**src/rtl/sdr_port_arbiter.sv**
```systemverilog
// Round-robin arbiter sharing one avalon_sdr engine between the ray-fetch reader
// and the result writer, with a per-transfer watchdog.
module sdr_port_arbiter #(
  parameter int ADDR_W  = 25,
  parameter int WDATA_W = 224,
  parameter int TIMEOUT = 1023
) (
  input  logic               clk,
  input  logic               reset,
  input  logic               rd_req,
  input  logic [ADDR_W-1:0]  rd_addr,
  output logic               rd_grant,
  output logic               rd_done,
  input  logic               wr_req,
  input  logic [ADDR_W-1:0]  wr_addr,
  input  logic [WDATA_W-1:0] wr_data,
  output logic               wr_grant,
  output logic               wr_done,
  output logic               op_err,
  output logic               timeout_err,
  output logic               busy,
  output logic               sdr_readstart,
  output logic               sdr_writestart,
  output logic [ADDR_W-1:0]  sdr_addr,
  output logic [WDATA_W-1:0] sdr_writedata,
  input  logic               sdr_readend,
  input  logic               sdr_writeend
);

  localparam int CNT_W = $clog2(TIMEOUT + 1);
  localparam logic [CNT_W-1:0] CNT_LIMIT = CNT_W'(TIMEOUT);

  typedef enum logic [2:0] {
    IDLE,
    RD_START,
    RD_WAIT,
    WR_START,
    WR_WAIT
  } state_t;

  state_t           state, state_d;
  logic             last_wr;
  logic [CNT_W-1:0] wdog;
  logic             grant_rd, grant_wr;
  logic             fin, expire;

  always_ff @(posedge clk or negedge reset) begin
    if (!reset) state <= IDLE;
    else        state <= state_d;
  end

  // End strobe takes priority over watchdog expiry on the same edge.
  always_comb begin
    state_d  = state;
    grant_rd = 1'b0;
    grant_wr = 1'b0;
    fin      = 1'b0;
    expire   = 1'b0;
    case (state)
      IDLE: begin
        if (rd_req && (!wr_req || last_wr)) begin
          grant_rd = 1'b1;
          state_d  = RD_START;
        end else if (wr_req) begin
          grant_wr = 1'b1;
          state_d  = WR_START;
        end
      end
      RD_START: state_d = RD_WAIT;
      WR_START: state_d = WR_WAIT;
      RD_WAIT: begin
        if (sdr_readend)            fin    = 1'b1;
        else if (wdog == CNT_LIMIT) expire = 1'b1;
        if (sdr_readend || wdog == CNT_LIMIT) state_d = IDLE;
      end
      WR_WAIT: begin
        if (sdr_writeend)           fin    = 1'b1;
        else if (wdog == CNT_LIMIT) expire = 1'b1;
        if (sdr_writeend || wdog == CNT_LIMIT) state_d = IDLE;
      end
      default: state_d = IDLE;
    endcase
  end

  assign sdr_readstart  = (state == RD_START);
  assign sdr_writestart = (state == WR_START);
  assign rd_grant       = (state == RD_START);
  assign wr_grant       = (state == WR_START);
  assign busy           = (state != IDLE);

  always_ff @(posedge clk or negedge reset) begin
    if (!reset) begin
      last_wr       <= 1'b1;
      wdog          <= '0;
      rd_done       <= 1'b0;
      wr_done       <= 1'b0;
      op_err        <= 1'b0;
      timeout_err   <= 1'b0;
      sdr_addr      <= '0;
      sdr_writedata <= '0;
    end else begin
      rd_done <= (state == RD_WAIT) && (fin || expire);
      wr_done <= (state == WR_WAIT) && (fin || expire);
      op_err  <= expire;
      if (expire) timeout_err <= 1'b1;

      // Engine-side address/payload only move on a grant edge.
      if (grant_rd) begin
        sdr_addr <= rd_addr;
        last_wr  <= 1'b0;
      end
      if (grant_wr) begin
        sdr_addr      <= wr_addr;
        sdr_writedata <= wr_data;
        last_wr       <= 1'b1;
      end

      if (state == RD_START || state == WR_START)
        wdog <= '0;
      else if ((state == RD_WAIT || state == WR_WAIT) && wdog != '1)
        wdog <= wdog + 1'b1;
    end
  end

endmodule

```
**config.mk**
```make
export PLATFORM = asap7
export DESIGN_NAME = sdr_port_arbiter
export DESIGN_NICKNAME = d
export VERILOG_FILES = /design/src/rtl/sdr_port_arbiter.sv
export SDC_FILE = /design/constraint.sdc
export NUM_CORES = 1
export LEC_CHECK = 0
export BUFFER_PORTS_ARGS = -buffer_cell BUFx2_ASAP7_75t_R
export CELL_PAD_IN_SITES_DETAIL_PLACEMENT = 1
export CELL_PAD_IN_SITES_GLOBAL_PLACEMENT = 1
export CORE_MARGIN = 2
export CORE_UTILIZATION = 36
export CORNER = TC
export CTS_CLUSTER_SIZE = 25
export DETAILED_ROUTE_END_ITERATION = 8
export MAX_ROUTING_LAYER = M5
export PLACE_DENSITY_LB_ADDON = 0.1
export SKIP_LAST_GASP = 1
export SLEW_MARGIN = 20
export SYNTH_ARGS = -nofsm -noshare
export SYNTH_HDL_FRONTEND = slang
export SYNTH_SLANG_ARGS = --single-unit
```
**constraint.sdc**
```tcl
# times in ps, capacitances in fF
create_clock -name clk -period 255 [get_ports clk]
set_input_delay 76.5 -clock clk [delete_from_list [all_inputs] [get_ports clk]]
set_output_delay 76.5 -clock clk [all_outputs]
set_load 1 [all_outputs]
```
* Word-level counts from Yosys, hierarchy flattened
Cells that the tools add are included.
** Storage, ports and cells
- Bits in registers :: 267
- Logic and storage cells :: 58
- Input port bits :: 280
- Output and inout bits :: 258
** Operators by class
- Eq/ne operators :: 9
- $add $sub $neg :: 1
- Multiplexer cells :: 23
- Reduce and logical (&&, ||, !) cells :: 16
** Operator list (count)
- two-way mux 25 bit :: 2
- two-way mux 10 bit :: 2
- case mux 3 bit (5 select lines) :: 1
- two-way mux 1 bit :: 12
- two-way mux 3 bit :: 4
- adder 10 x 1 -> 10 bit, second input constant :: 1
- == test 10 bit, second input constant :: 1
- != test 10 bit, second input constant :: 1
- == test 3 x 2 -> 1 bit, second input constant :: 2
- logical OR 1 bit :: 6
- logical AND 1 bit :: 4
- != test 2 bit, second input constant :: 2
- case mux 1 bit (2 select lines) :: 2
- nonzero test 2 bit :: 2
- == test 3 x 1 -> 1 bit, second input constant :: 1
- == test 3 bit, second input constant :: 1
- zero test 3 bit :: 1
- != test 3 bit, second input constant :: 1
- AND reduction 3 bit :: 1
- nonzero test 3 bit :: 1
- zero test 1 bit :: 1

* Depth between registers and ports, before layout
Gate-level depths: netlist of run 1.
- Word-level depth :: 7
- Depth in mapped cells :: 7
- Mapped depth without buffers :: 4

* Worst setup path before layout of run 1
Ideal clock, no wire load.
- Path kind :: reg2reg
- From :: reg state[0]
- To :: reg sdr_writedata[145]
- Path buffers :: 3
- Setup time :: 18.8 ps
- Data arrival time :: 242.1 ps
- Period minus slack after synthesis :: 260.9 ps
- Path slack :: -5.9 ps
- Cell stages (with the launch flop) :: 8
- Cell sequence :: DFFASRHQNx1 BUFx6f AND4x2 OA21x2 BUFx12f BUFx12f AND2x4 AO21x2
** Between the ends
- Cells in the longest elaborated chain, start to end :: 2
** Ends and longest elaborated chain
- start: declaration :: line 41 : state_t state, state_d;
- start signal: assignment :: line 49 : else state <= state_d;
- zero test 3 bit :: line 59 : case (state)
- two-way mux 1 bit :: line 59
- end signal: assignment :: line 114 : sdr_writedata <= wr_data;
- end: declaration :: line 25 : output logic [WDATA_W-1:0] sdr_writedata,
No other way between the ends.
A chain may end at the register's enable or synchronous reset.

* Worst setup path after layout of run 1
- From :: reg state[1]
- To :: out sdr_writestart
** Between the ends
- Cells in the longest elaborated chain, start to end :: 1
** Ends and longest elaborated chain
- == test 3 x 2 -> 1 bit :: line 86 : assign sdr_writestart = (state == WR_START);
- end: declaration :: line 23 : output logic sdr_writestart,
No other way between the ends.

==> results of run 1 <==
==> repair_timing <==
action | 4_1_cts | 5_1_grt
endpoints found under the hold margin | 16 | 3
hold buffers | 1 | 1
resized for setup | 478 | 113
setup endpoints to repair | 478 | 518
setup buffers | 145 | 91
pin swaps | 76 | 72
gates cloned | 51 | 8
==> flip-flops by register name, indices dropped and copies added (netlist names) <==
name	flops
timeout_err	1
rd_done	1
sdr_writedata	224
state	3
wdog	10
last_wr	1
op_err	1
sdr_addr	25
wr_done	1
==> power groups by stage <==
stage	registers [mW]	logic, mW	clock network (mW)
after global routing	2.19	4.95	0.995
after detailed placement	2.19	3.14	0
final	2.16	4.76	0.947
after global placement	2.18	3.13	0
after CTS	2.16	4.44	0.954
after floorplan	2.17	2.18	0
==> Yosys cell counts <==
cell type / instances
AND2x2: 25
AND2x4: 200
AND3x1: 11
AND4x1: 1
AND4x2: 1
AND5x1: 2
AO21x1: 20
AO21x2: 210
AOI21x1: 1
BUFx12f: 22
BUFx2: 41
BUFx3: 2
BUFx4f: 1
BUFx6f: 3
DFFASRHQNx1: 267
INVx1: 265
NAND2x1: 4
NOR2x1: 1
NOR3x1: 1
OA211x2: 29
OA21x2: 6
OAI21x1: 7
OAI22x1: 1
OR2x2: 4
OR3x1: 56
OR4x1: 7
OR5x1: 1
TIEHIx1: 1
XNOR2x2: 1
XOR2x2: 1
==> area by class of cell <==
| class | count | area (µm²) |
|---|---|---|
| Clock inverter | 1 | 0.0875 |
| Sequential cell | 267 | 101 |
| Multi-Input combinational cell | 590 | 69.7 |
| Clock buffer | 26 | 6.21 |
| Inverter | 265 | 11.8 |
| Tie cell | 267 | 11.7 |
| Tap cell | 168 | 4.90 |
| Timing Repair Buffer | 874 | 89.6 |
| Fill cell | 3643 | 224 |
==> final timing paths <==
kind | startpoint | to | slack [ps] | depth (start not counted)
max in group asynchronous | reset | sdr_writedata[218]$_DFFE_PN0P_ | 109 | 4
min in group asynchronous | reset | sdr_writedata[111]$_DFFE_PN0P_ | 20 | 3
setup / recovery | state[1]$_DFFE_PN0P_ | sdr_writestart | -69 | 5
setup reg to reg | state[2]$_DFFE_PN0P_ | sdr_writedata[56]$_DFFE_PN0P_ | -56 | 9
hold / removal | sdr_writeend | wr_done$_DFF_PN0_ | 16 | 2
hold reg to reg | sdr_writedata[199]$_DFFE_PN0P_ | sdr_writedata[199]$_DFFE_PN0P_ | 70 | 2
==> layer usage <==
layer | GRT usage | part of all wire | up-vias | wire length (µm)
M1 | - | - | 5559 | -
M2 | 0.211 | 0.33 | 8543 | 2230
M3 | 0.208 | 0.46 | 1073 | 3160
M4 | 0.0552 | 0.13 | 359 | 876
M5 | 0.0508 | 0.082 | 0 | 557
M6 | - | 0 | 0 | 0
M7 | - | 0 | - | 0
==> cells by family (layout without fill, tap and decap cells) <==
group                     count (synthesis)  after routing
AOI/OAI and AO/OA                       274            274
DFF                                     267            267
and+or+nand+nor                         314            314
xor gates and xnor gates                  2              2
other                                     1            267
buffers and inverters                   334           1166
==> through the flow <==
| stage | instance area, µm² | TNS, ps | instances | setup slack (ps) |
|---|---|---|---|---|
| floorplan | 202 | -1209 | 1458 | -5.87 |
| global placement | 245 | -9361 | 2160 | -47.2 |
| detailed placement | 245 | -9800 | 2160 | -48.2 |
| CTS | 285 | -7036 | 2383 | -72.9 |
| global route | 295 | -14974 | 2458 | -78.2 |
| finish | 295 | -10654 | 2458 | -69.5 |
==> impl_results.md, run 1 <==
- Clk Latency, worst-skew pair: 86 ps
- Synth area leader: DFFASRHQNx1
- Adder-Cell Fraction of Synth Area: 0
- Status: finished with violations
- H-tree levels: 1
- Die area: 729 µm²
- Via/cell ratio: between 6 and 7
- TritonCTS buffer count: 17
- Sequential fraction of the synthesis area: 0.532
- Largest cells by area after synthesis: DFFASRHQNx1 (53%), AND2x4 (15%), AO21x2 (11%)
- Measured slew at the worst slew-check pin: around 130 ps
- # clock sinks: 267
- Wire per inst: ~2.8 µm
- Final hold violation count: 0
- Avg Inst Size Synth: 0.160 µm²
- Xor/xnor share of the synthesized area: 0.00169
- Proportion of layout cells with a drive suffix above 1: 0.607
- CP Cell Sequence: BUFx3 > BUFx6f > INVx4 > AND3x4 > BUFx6f
- Largest family of logic cells by synthesized area: simple AND/OR/NAND/NOR gates
- Cell Rows: 84
- Die Wd: 27.0 µm
- PnR worst setup slack: -69.5 ps
- Worst path slowest cell: DFFASRHQNx1
- Pwr per Cell Area: between 20000 and 30000 nW/µm²
- Largest net degree at the start of global routing: 46
- Syn Std Cell Area: 190 µm²
- Crit start category: flip-flop
- Yosys Warn Count: 1
- CP Capture Type: output port
- Final setup violation count: 415
- PortBufs: 537
- Initial core utilization: 0.367
- Global-route wire length before repair: 9480 µm
- Top fanout value on the critical path: 3
- Pint: about 5.4 mW
- I/O Pins: around 540
- Cell family with most CP delay: buffers and inverters
- Most common cell after layout, fill and taps aside: BUFx3
- Mapped Cells: 1192
- WP data required: 179 ps
- Clk pin slew, worst setup/hold paths: 16 ps
- DRC viols: 0
- Overflow after GRT: 0
- Share of the synthesized area in the top cell type: 0.532
- Simple logic cell fraction of the synthesized area: 0.207
- Core area: 519 µm²
- HPWL after DPL: 4700 µm
- Diode count: 0
- Largest stage delay on the critical path: roughly 63 ps
- Fin nets: about 2.6k
- Drt first pass iters: 5
- Root Buffer Master: BUFx8
- Max-cap violations: 0
- Pins Over Slew Limit: 0
- Vias: 15.5k
- Sequential power share: 0.275
- Synthesis-to-layout area growth: 55.1%
- Crit path buffers/inverters: 4
- Vias in the first global route: 14.7k
- Final hold slack: 16.3 ps
- Maximum vdd drop: 6.44 mV
- Failing checks: setup timing
- Pwr Total: 7.86 mW
- Final Critical Period: 324 ps
- Routed Antenna Nets: 0
- Fin util: 0.569
- Synthesized flop and latch total: 267
- RSZ-0062 raised after global routing: yes
- HP Class: in2reg
- P_sw: around 2.4 mW
- Worst setup path class: reg2out
- Comb power frac: 0.605
- Switching Share: 0.309
- CTS tree: done
- Fin crit share: 1.27
- Most used cell, CP: BUFx6f
- Tot GR Track Use: 0.139
- WL final: 6830 µm
- Max Freq: 3.08 GHz
- Slew HR: 0.579
- Synth unique cells: 30
- Clock Path Buffers: 3
- Most frequent cells in the layout: BUFx3 (458), BUFx2 (284), DFFASRHQNx1 (267), TIEHIx1 (267), INVx1 (259)
- Compound-gate portion of the synthesized area: 0.148
- Skew final: 6.90 ps
- Die Y: 27.0 µm
- Initial DRC count: approximately 370
- Clock network power share: 0.120
- Gp weighted congestion: 0.602
- Pleak: about 290 nW
- CP arrival: roughly 250 ps
Power figures use the tool's default switching activity.
==> run 2, diff against run 1 <==
--- a/config.mk
+++ b/config.mk
@@ -8,7 +8,6 @@
 export BUFFER_PORTS_ARGS = -buffer_cell BUFx2_ASAP7_75t_R
 export CELL_PAD_IN_SITES_DETAIL_PLACEMENT = 1
 export CELL_PAD_IN_SITES_GLOBAL_PLACEMENT = 1
-export CORE_MARGIN = 2
 export CORE_UTILIZATION = 36
 export CORNER = TC
 export CTS_CLUSTER_SIZE = 25
==> run 2 against run 1 <==
Net effect: the run still ends with setup timing unresolved; hold slack worse by 8.8 ps; clock skew is 1.1 ps higher; non-clock buffer count is 4 lower; critical path depth stayed put; via count is 0.24% lower; flip-flop and latch count stayed put; register-to-register slack better by 14 ps; die area is 14% lower; global-route usage is 1.1 points higher; fmax is 0.52% higher; utilization is 0.068 points higher; largest cell class unchanged.
==> impl_results.md, run 2 (synthesis gave the netlist of run 1 again) <==
- Status: finished with violations (unchanged)
- Failing checks: setup timing (unchanged)
- Max-cap violations: 0 (unchanged)
- Most used cell, CP: BUFx3 (was BUFx6f)
- TritonCTS buffer count: 17 (unchanged)
- RR Startpoint: state[1]$_DFFE_PN0P_ (was state[2]$_DFFE_PN0P_)
- DRT M2 WL: 2160 µm (was 2230 µm)
- Via/cell ratio: 6.31 (was 6.32)
- Clock Path Buffers: 3 (unchanged)
- DRC viols: 0 (unchanged)
- Synthesis-to-layout area growth: 55.6% (was 55.1%)
- Pwr per Cell Area: 26400 nW/µm² (was 26600 nW/µm²)
- Core area: 521 µm² (was 519 µm²)
- CP Cell Sequence: BUFx3 > BUFx6f > INVx3 > AND3x4 > BUFx3 (was BUFx3 > BUFx6f > INVx4 > AND3x4 > BUFx6f)
- Maximum vdd drop: 7.82 mV (was 6.44 mV)
- PortBufs: 537 (unchanged)
- Wire per inst: 2.53 µm (was 2.78 µm)
- Setup TNS: -8015 ps (was -10654 ps)
- Global-route wire length before repair: 8780 µm (was 9480 µm)
- CTS tree: done (unchanged)
- I/O Pins: 538 (unchanged)
- Die area: 625 µm² (was 729 µm²)
- Fin cells: 2456 (was 2458)
- H-tree levels: 1 (unchanged)
- Tot GR Track Use: 0.150 (was 0.139)
- Pre-CTS setup slack: -39.0 ps (was -48.2 ps)
- Clk Latency, worst-skew pair: 86 ps (about the same)
- Final setup violation count: 353 (was 415)
- Most frequent cells in the layout: BUFx3 (458), BUFx2 (285), DFFASRHQNx1 (267), TIEHIx1 (267), INVx1 (257) (was BUFx3 (458), BUFx2 (284), DFFASRHQNx1 (267), TIEHIx1 (267), INVx1 (259))
- M3 wire length: 2840 µm (was 3160 µm)
- Vias in the first global route: 14.7k (about the same)
- Final Critical Period: 323 ps (was 324 ps)
- M2 usage: 0.249 (was 0.211)
- Overflow after GRT: 0 (unchanged)
- # clock sinks: 267 (unchanged)
- Max reg flops: 224 (unchanged)
- Most common cell after layout, fill and taps aside: BUFx3 (unchanged)
- Top fanout value on the critical path: 4 (was 3)
- Crit path buffers/inverters: 4 (unchanged)
- Largest regs: sdr_writedata: 224 flops, sdr_addr: 25 flops, wdog: 10 flops (unchanged)
- Filler cells: 3650 (was 3643)
- Routed Antenna Nets: 0 (unchanged)
- Largest net degree at the start of global routing: 49 (was 46)
- Gp weighted congestion: 0.642 (was 0.602)
- Measured slew at the worst slew-check pin: 102 ps (was 135 ps)
- CP arrival: 246 ps (was 248 ps)
- Worst path slowest cell: DFFASRHQNx1 (unchanged)
- RSZ-0062 raised after global routing: yes (unchanged)
- Drt first pass iters: 4 (was 5)
- Worst setup path class: reg2out (unchanged)
- Cell family with most CP delay: buffers and inverters (unchanged)
- Fin util: 0.569 (about the same)
- Pins Over Slew Limit: 0 (unchanged)
- WP data required: 179 ps (about the same)
- Multi-input logic area: 69.4 µm² (was 69.7 µm²)
- Die Wd: 25.0 µm (was 27.0 µm)
- Initial core utilization: 0.366 (was 0.367)
- Clk pin slew, worst setup/hold paths: 17 ps (was 16 ps)
- Post-Place Cells: 2166 (was 2160)
- HPWL after DPL: 4210 µm (was 4700 µm)
- M4 usage: 0.0457 (was 0.0552)
- PnR worst setup slack: -67.8 ps (was -69.5 ps)
- Flop-to-flop setup slack: -42 ps (was -56 ps)
- R2r worst-path depth: 9 (unchanged)
- Crit start category: flip-flop (unchanged)
- Vias: 15.5k (about the same)
- FF/Latch Area: 101 µm² (unchanged)
- Gr busiest metal: M2 (unchanged)
- Pleak: 297 nW (was 293 nW)
- Fin crit share: 1.27 (about the same)
- Diode count: 0 (unchanged)
- GR Util M3: 0.227 (was 0.208)
- Skew final: 7.97 ps (was 6.90 ps)
- Final hold violation count: 0 (unchanged)
- Root Buffer Master: BUFx8 (unchanged)
- Initial DRC count: 282 (was 371)
- Reg2reg end: sdr_addr[9]$_DFFE_PN0P_ (was sdr_writedata[56]$_DFFE_PN0P_)
- Final hold slack: 7.51 ps (was 16.3 ps)
- M4 wire len: 746 µm (was 876 µm)
- HP Class: in2async (was in2reg)
- Proportion of layout cells with a drive suffix above 1: 0.607 (about the same)
- Slew HR: 0.680 (was 0.579)
- Cell Rows: 84 (unchanged)
- Max Freq: 3.10 GHz (was 3.08 GHz)
- Die Y: 25.0 µm (was 27.0 µm)
- Largest stage delay on the critical path: 64 ps (was 63 ps)
- Largest register by flop count: sdr_writedata (unchanged)
- CP Capture Type: output port (unchanged)
- Fin nets: 2558 (was 2562)
- WL final: 6200 µm (was 6830 µm)
-- run 2: changes by cell type in the layout (fill, tap and decap cells not counted), moves of 2 or more --
cell / delta
AND2x4: -2
AND2x2: +2
BUFx12f: +10
BUFx6f: -18
INVx2: +4
AND3x2: +2
INVx1: -2
AND3x4: -3
BUFx10: +3
-- run 2: how the worst max path moves through the flow --
stage                                    start                             end  slack [ps]  cells past startpoint
after floorplan           state[0]$_DFFE_PN0P_  sdr_writedata[145]$_DFFE_PN0P_          -6                      7
after global placement                  wr_req  sdr_writedata[139]$_DFFE_PN0P_         -37                      7
after detailed placement                wr_req         sdr_addr[8]$_DFFE_PN0P_         -39                      7
after CTS                 state[1]$_DFFE_PN0P_                        wr_grant         -71                      5
after global routing      state[1]$_DFFE_PN0P_                        wr_grant         -78                      5
final                     state[1]$_DFFE_PN0P_                        wr_grant         -68                      5
-- run 2: per-stage QoR --
stage / total power, mW / area [µm²]
finish: 7.82 / 296
global route: 8.07 / 296
CTS: 7.56 / 288
detailed placement: 5.31 / 245
global placement: 5.28 / 245
floorplan: 4.35 / 202
-- run 2: repair_timing --
action	4_1_cts	5_1_grt
resized for setup	502	73
hold endpoints to repair	33	0
setup buffers	141	85
hold buffers	1	0
pin swaps	104	96
endpoints found under the setup margin	499	516
gates cloned	55	3
-- run 2: power by group --
group | total [mW] | internal (mW) | switching (mW)
registers | 2.16 | 1.99 | 0.168
clock network | 0.972 | 0.520 | 0.452
logic | 4.68 | 2.91 | 1.77
total | 7.82 | 5.43 | 2.39
-- run 2: final cells by class --
cell class,instances,area share
timing repair buffer,870,0.306
sequential,267,0.342
clock inverter,3,0.000984
inverter,265,0.0396
tie,267,0.0394
clock buffer,26,0.0214
multi-input combinational,590,0.234
tap,168,0.0165
-- run 2: routing by layer --
metal  vias up  share of wire
M2        8505           0.35
M5           0          0.073
M4         376           0.12
M1        5552              -
M7           -              0
M3        1064           0.46
M6           0              0
==> run 3, diff against run 2 <==
--- a/config.mk
+++ b/config.mk
@@ -14,7 +14,6 @@
 export DETAILED_ROUTE_END_ITERATION = 8
 export MAX_ROUTING_LAYER = M5
 export PLACE_DENSITY_LB_ADDON = 0.1
-export SKIP_LAST_GASP = 1
 export SLEW_MARGIN = 20
 export SYNTH_ARGS = -nofsm -noshare
 export SYNTH_HDL_FRONTEND = slang
==> run 3 against run 2 <==
Net effect: die area unchanged; design area increased by 0.16%; critical endpoint unchanged; utilization is 0.090 points higher; total power grew 0.18%; the run still ends with setup timing unresolved; sequential share of layout area decreased by 0.054 points; global-route usage about the same; wire length stayed put.
==> impl_results.md, run 3 (synthesis gave the netlist of run 1 again) <==
- Status: finished with violations (unchanged)
- Failing checks: setup timing (unchanged)
- Die area: 625 µm² (unchanged)
- Pint: 5.44 mW (was 5.43 mW)
- Global-route wire length before repair: 8790 µm (was 8780 µm)
- Tot GR Track Use: 0.150 (about the same)
- Most frequent cells in the layout: BUFx3 (458), BUFx2 (285), DFFASRHQNx1 (267), TIEHIx1 (267), INVx1 (257) (unchanged)
- Fin nets: 2560 (was 2558)
- Comb power frac: 0.600 (was 0.599)
- TritonCTS buffer count: 17 (unchanged)
- Vias in the first global route: 14.7k (about the same)
- Filler cells: 3649 (was 3650)
- Pleak: 298 nW (was 297 nW)
- HPWL after DPL: 4210 µm (unchanged)
- Initial DRC count: 239 (was 282)
- Final hold slack: 7.84 ps (was 7.51 ps)
- # clock sinks: 267 (unchanged)
- Clk Latency, worst-skew pair: 86 ps (about the same)
- Fin crit share: 1.26 (was 1.27)
- Sequential power share: 0.276 (about the same)
- Crit start category: flip-flop (unchanged)
- Proportion of layout cells with a drive suffix above 1: 0.607 (about the same)
- Switching Share: 0.306 (about the same)
- Core area: 521 µm² (unchanged)
- Die Y: 25.0 µm (unchanged)
- WL final: 6200 µm (unchanged)
- CTS tree: done (unchanged)
- Maximum vdd drop: 7.86 mV (was 7.82 mV)
- CP Capture Type: output port (unchanged)
- Final Critical Period: 323 ps (about the same)
- I/O Pins: 538 (unchanged)
- Fin cells: 2458 (was 2456)
- Synthesis-to-layout area growth: 55.9% (was 55.6%)
- Drt first pass iters: 4 (unchanged)
- P_sw: 2.39 mW (about the same)
- Post-route cell area: 297 µm² (was 296 µm²)
- Setup TNS: -8031 ps (was -8015 ps)
- Slew HR: 0.678 (was 0.680)
- RSZ-0062 raised after global routing: yes (unchanged)
- Post-Place Cells: 2166 (unchanged)
- Clock network power share: 0.124 (about the same)
- Wire per inst: 2.52 µm (was 2.53 µm)
- Largest net degree at the start of global routing: 49 (unchanged)
- HP Class: in2async (unchanged)
- Die Wd: 25.0 µm (unchanged)
- Measured slew at the worst slew-check pin: 103 ps (was 102 ps)
- Top fanout value on the critical path: 4 (unchanged)
- Post-DP Area: 245 µm² (unchanged)
- CP arrival: 246 ps (about the same)
- WP data required: 179 ps (about the same)
- Vias: 15.5k (about the same)
- Via/cell ratio: 6.29 (was 6.31)
- Routed Antenna Nets: 0 (unchanged)
- Max reg flops: 224 (unchanged)
- Root Buffer Master: BUFx8 (unchanged)
- Worst setup path class: reg2out (unchanged)
- Overflow after GRT: 0 (unchanged)
- Clk pin slew, worst setup/hold paths: 17 ps (about the same)
- PnR worst setup slack: -67.5 ps (was -67.8 ps)
- Pwr per Cell Area: 26400 nW/µm² (about the same)
- Max Freq: 3.10 GHz (about the same)
- Gp weighted congestion: 0.642 (unchanged)
- PortBufs: 537 (unchanged)
- Fin util: 0.570 (was 0.569)
- Final setup violation count: 344 (was 353)
- Pins Over Slew Limit: 0 (unchanged)
- FF/Latch Area: 101 µm² (unchanged)
- Largest register by flop count: sdr_writedata (unchanged)
- Skew final: 7.82 ps (was 7.97 ps)
- Largest regs: sdr_writedata: 224 flops, sdr_addr: 25 flops, wdog: 10 flops (unchanged)
- Multi-input logic area: 69.4 µm² (unchanged)
- Final hold violation count: 0 (unchanged)
- Cell Rows: 84 (unchanged)
- H-tree levels: 1 (unchanged)
- Max-cap violations: 0 (unchanged)
- Most common cell after layout, fill and taps aside: BUFx3 (unchanged)
- DRC viols: 0 (unchanged)
- Initial core utilization: 0.366 (unchanged)
- Diode count: 0 (unchanged)
- Clock Path Buffers: 3 (unchanged)
## run 3: changes by cell type in the layout (fill, tap and decap cells not counted)
| cell | before | now |
|---|---|---|
| BUFx6f | 31 | 32 |
| BUFx16f | 15 | 16 |
## run 3: path summary, 6_finish.rpt
check / slack, ps / start / cells after the start / to
max reg2reg: -41 / state[1]$_DFFE_PN0P_ / 9 / sdr_addr[1]$_DFFE_PN0P_
max: -68 / state[1]$_DFFE_PN0P_ / 5 / wr_grant
min reg2reg: 71 / sdr_writedata[199]$_DFFE_PN0P_ / 2 / sdr_writedata[199]$_DFFE_PN0P_
max in group asynchronous: 132 / reset / 3 / sdr_addr[4]$_DFFE_PN0P_
min in group clk: 15 / sdr_writeend / 2 / wr_done$_DFF_PN0_
min: 8 / reset / 2 / sdr_writedata[10]$_DFFE_PN0P_
## run 3: metal layers
layer | global-route usage | vias up | wire length [µm]
M7 | - | - | 0
M6 | - | 0 | 0
M5 | 0.0446 | 0 | 458
M4 | 0.0458 | 372 | 751
M3 | 0.227 | 1048 | 2840
M2 | 0.249 | 8489 | 2160
M1 | - | 5556 | -
## run 3: final cells by class
| type | count | share of cell area |
|---|---|---|
| multi-input combinational | 590 | 0.234 |
| inverter | 265 | 0.0395 |
| tie | 267 | 0.0394 |
| clock inverter | 3 | 0.000983 |
| tap | 168 | 0.0165 |
| clock buffer | 26 | 0.0214 |
| timing repair buffer | 872 | 0.307 |
| sequential | 267 | 0.341 |
## run 3: worst max-delay path: stages (launching register included)
cell	delay, ps
DFFASRHQNx1	64
BUFx3	26
BUFx6f	18
INVx3	8
AND3x4	25
BUFx3	18
## run 3: what timing repair did
action,in CTS,in global routing
endpoints found under the hold margin,33,0
setup buffers,141,86
pin swaps,112,95
hold buffers,1,0
resized for setup,505,70
gates cloned,55,3
setup endpoints to repair,499,516
## run 3: metrics by stage
stage	setup slack, ps	power (mW)
2_1_floorplan	-5.87	4.35
3_3_place_gp	-37.5	5.28
3_5_place_dp	-39.0	5.31
4_1_cts	-70.7	7.57
5_1_grt	-77.8	8.08
6_report	-67.5	7.83
## run 3: power by group through the flow
stage	Sequential, mW	Clock (mW)	Combinational, mW
2_1_floorplan	2.17	0	2.18
3_3_place_gp	2.18	0	3.10
3_5_place_dp	2.19	0	3.12
4_1_cts	2.16	0.983	4.42
5_1_grt	2.19	1.02	4.88
6_report	2.16	0.972	4.70
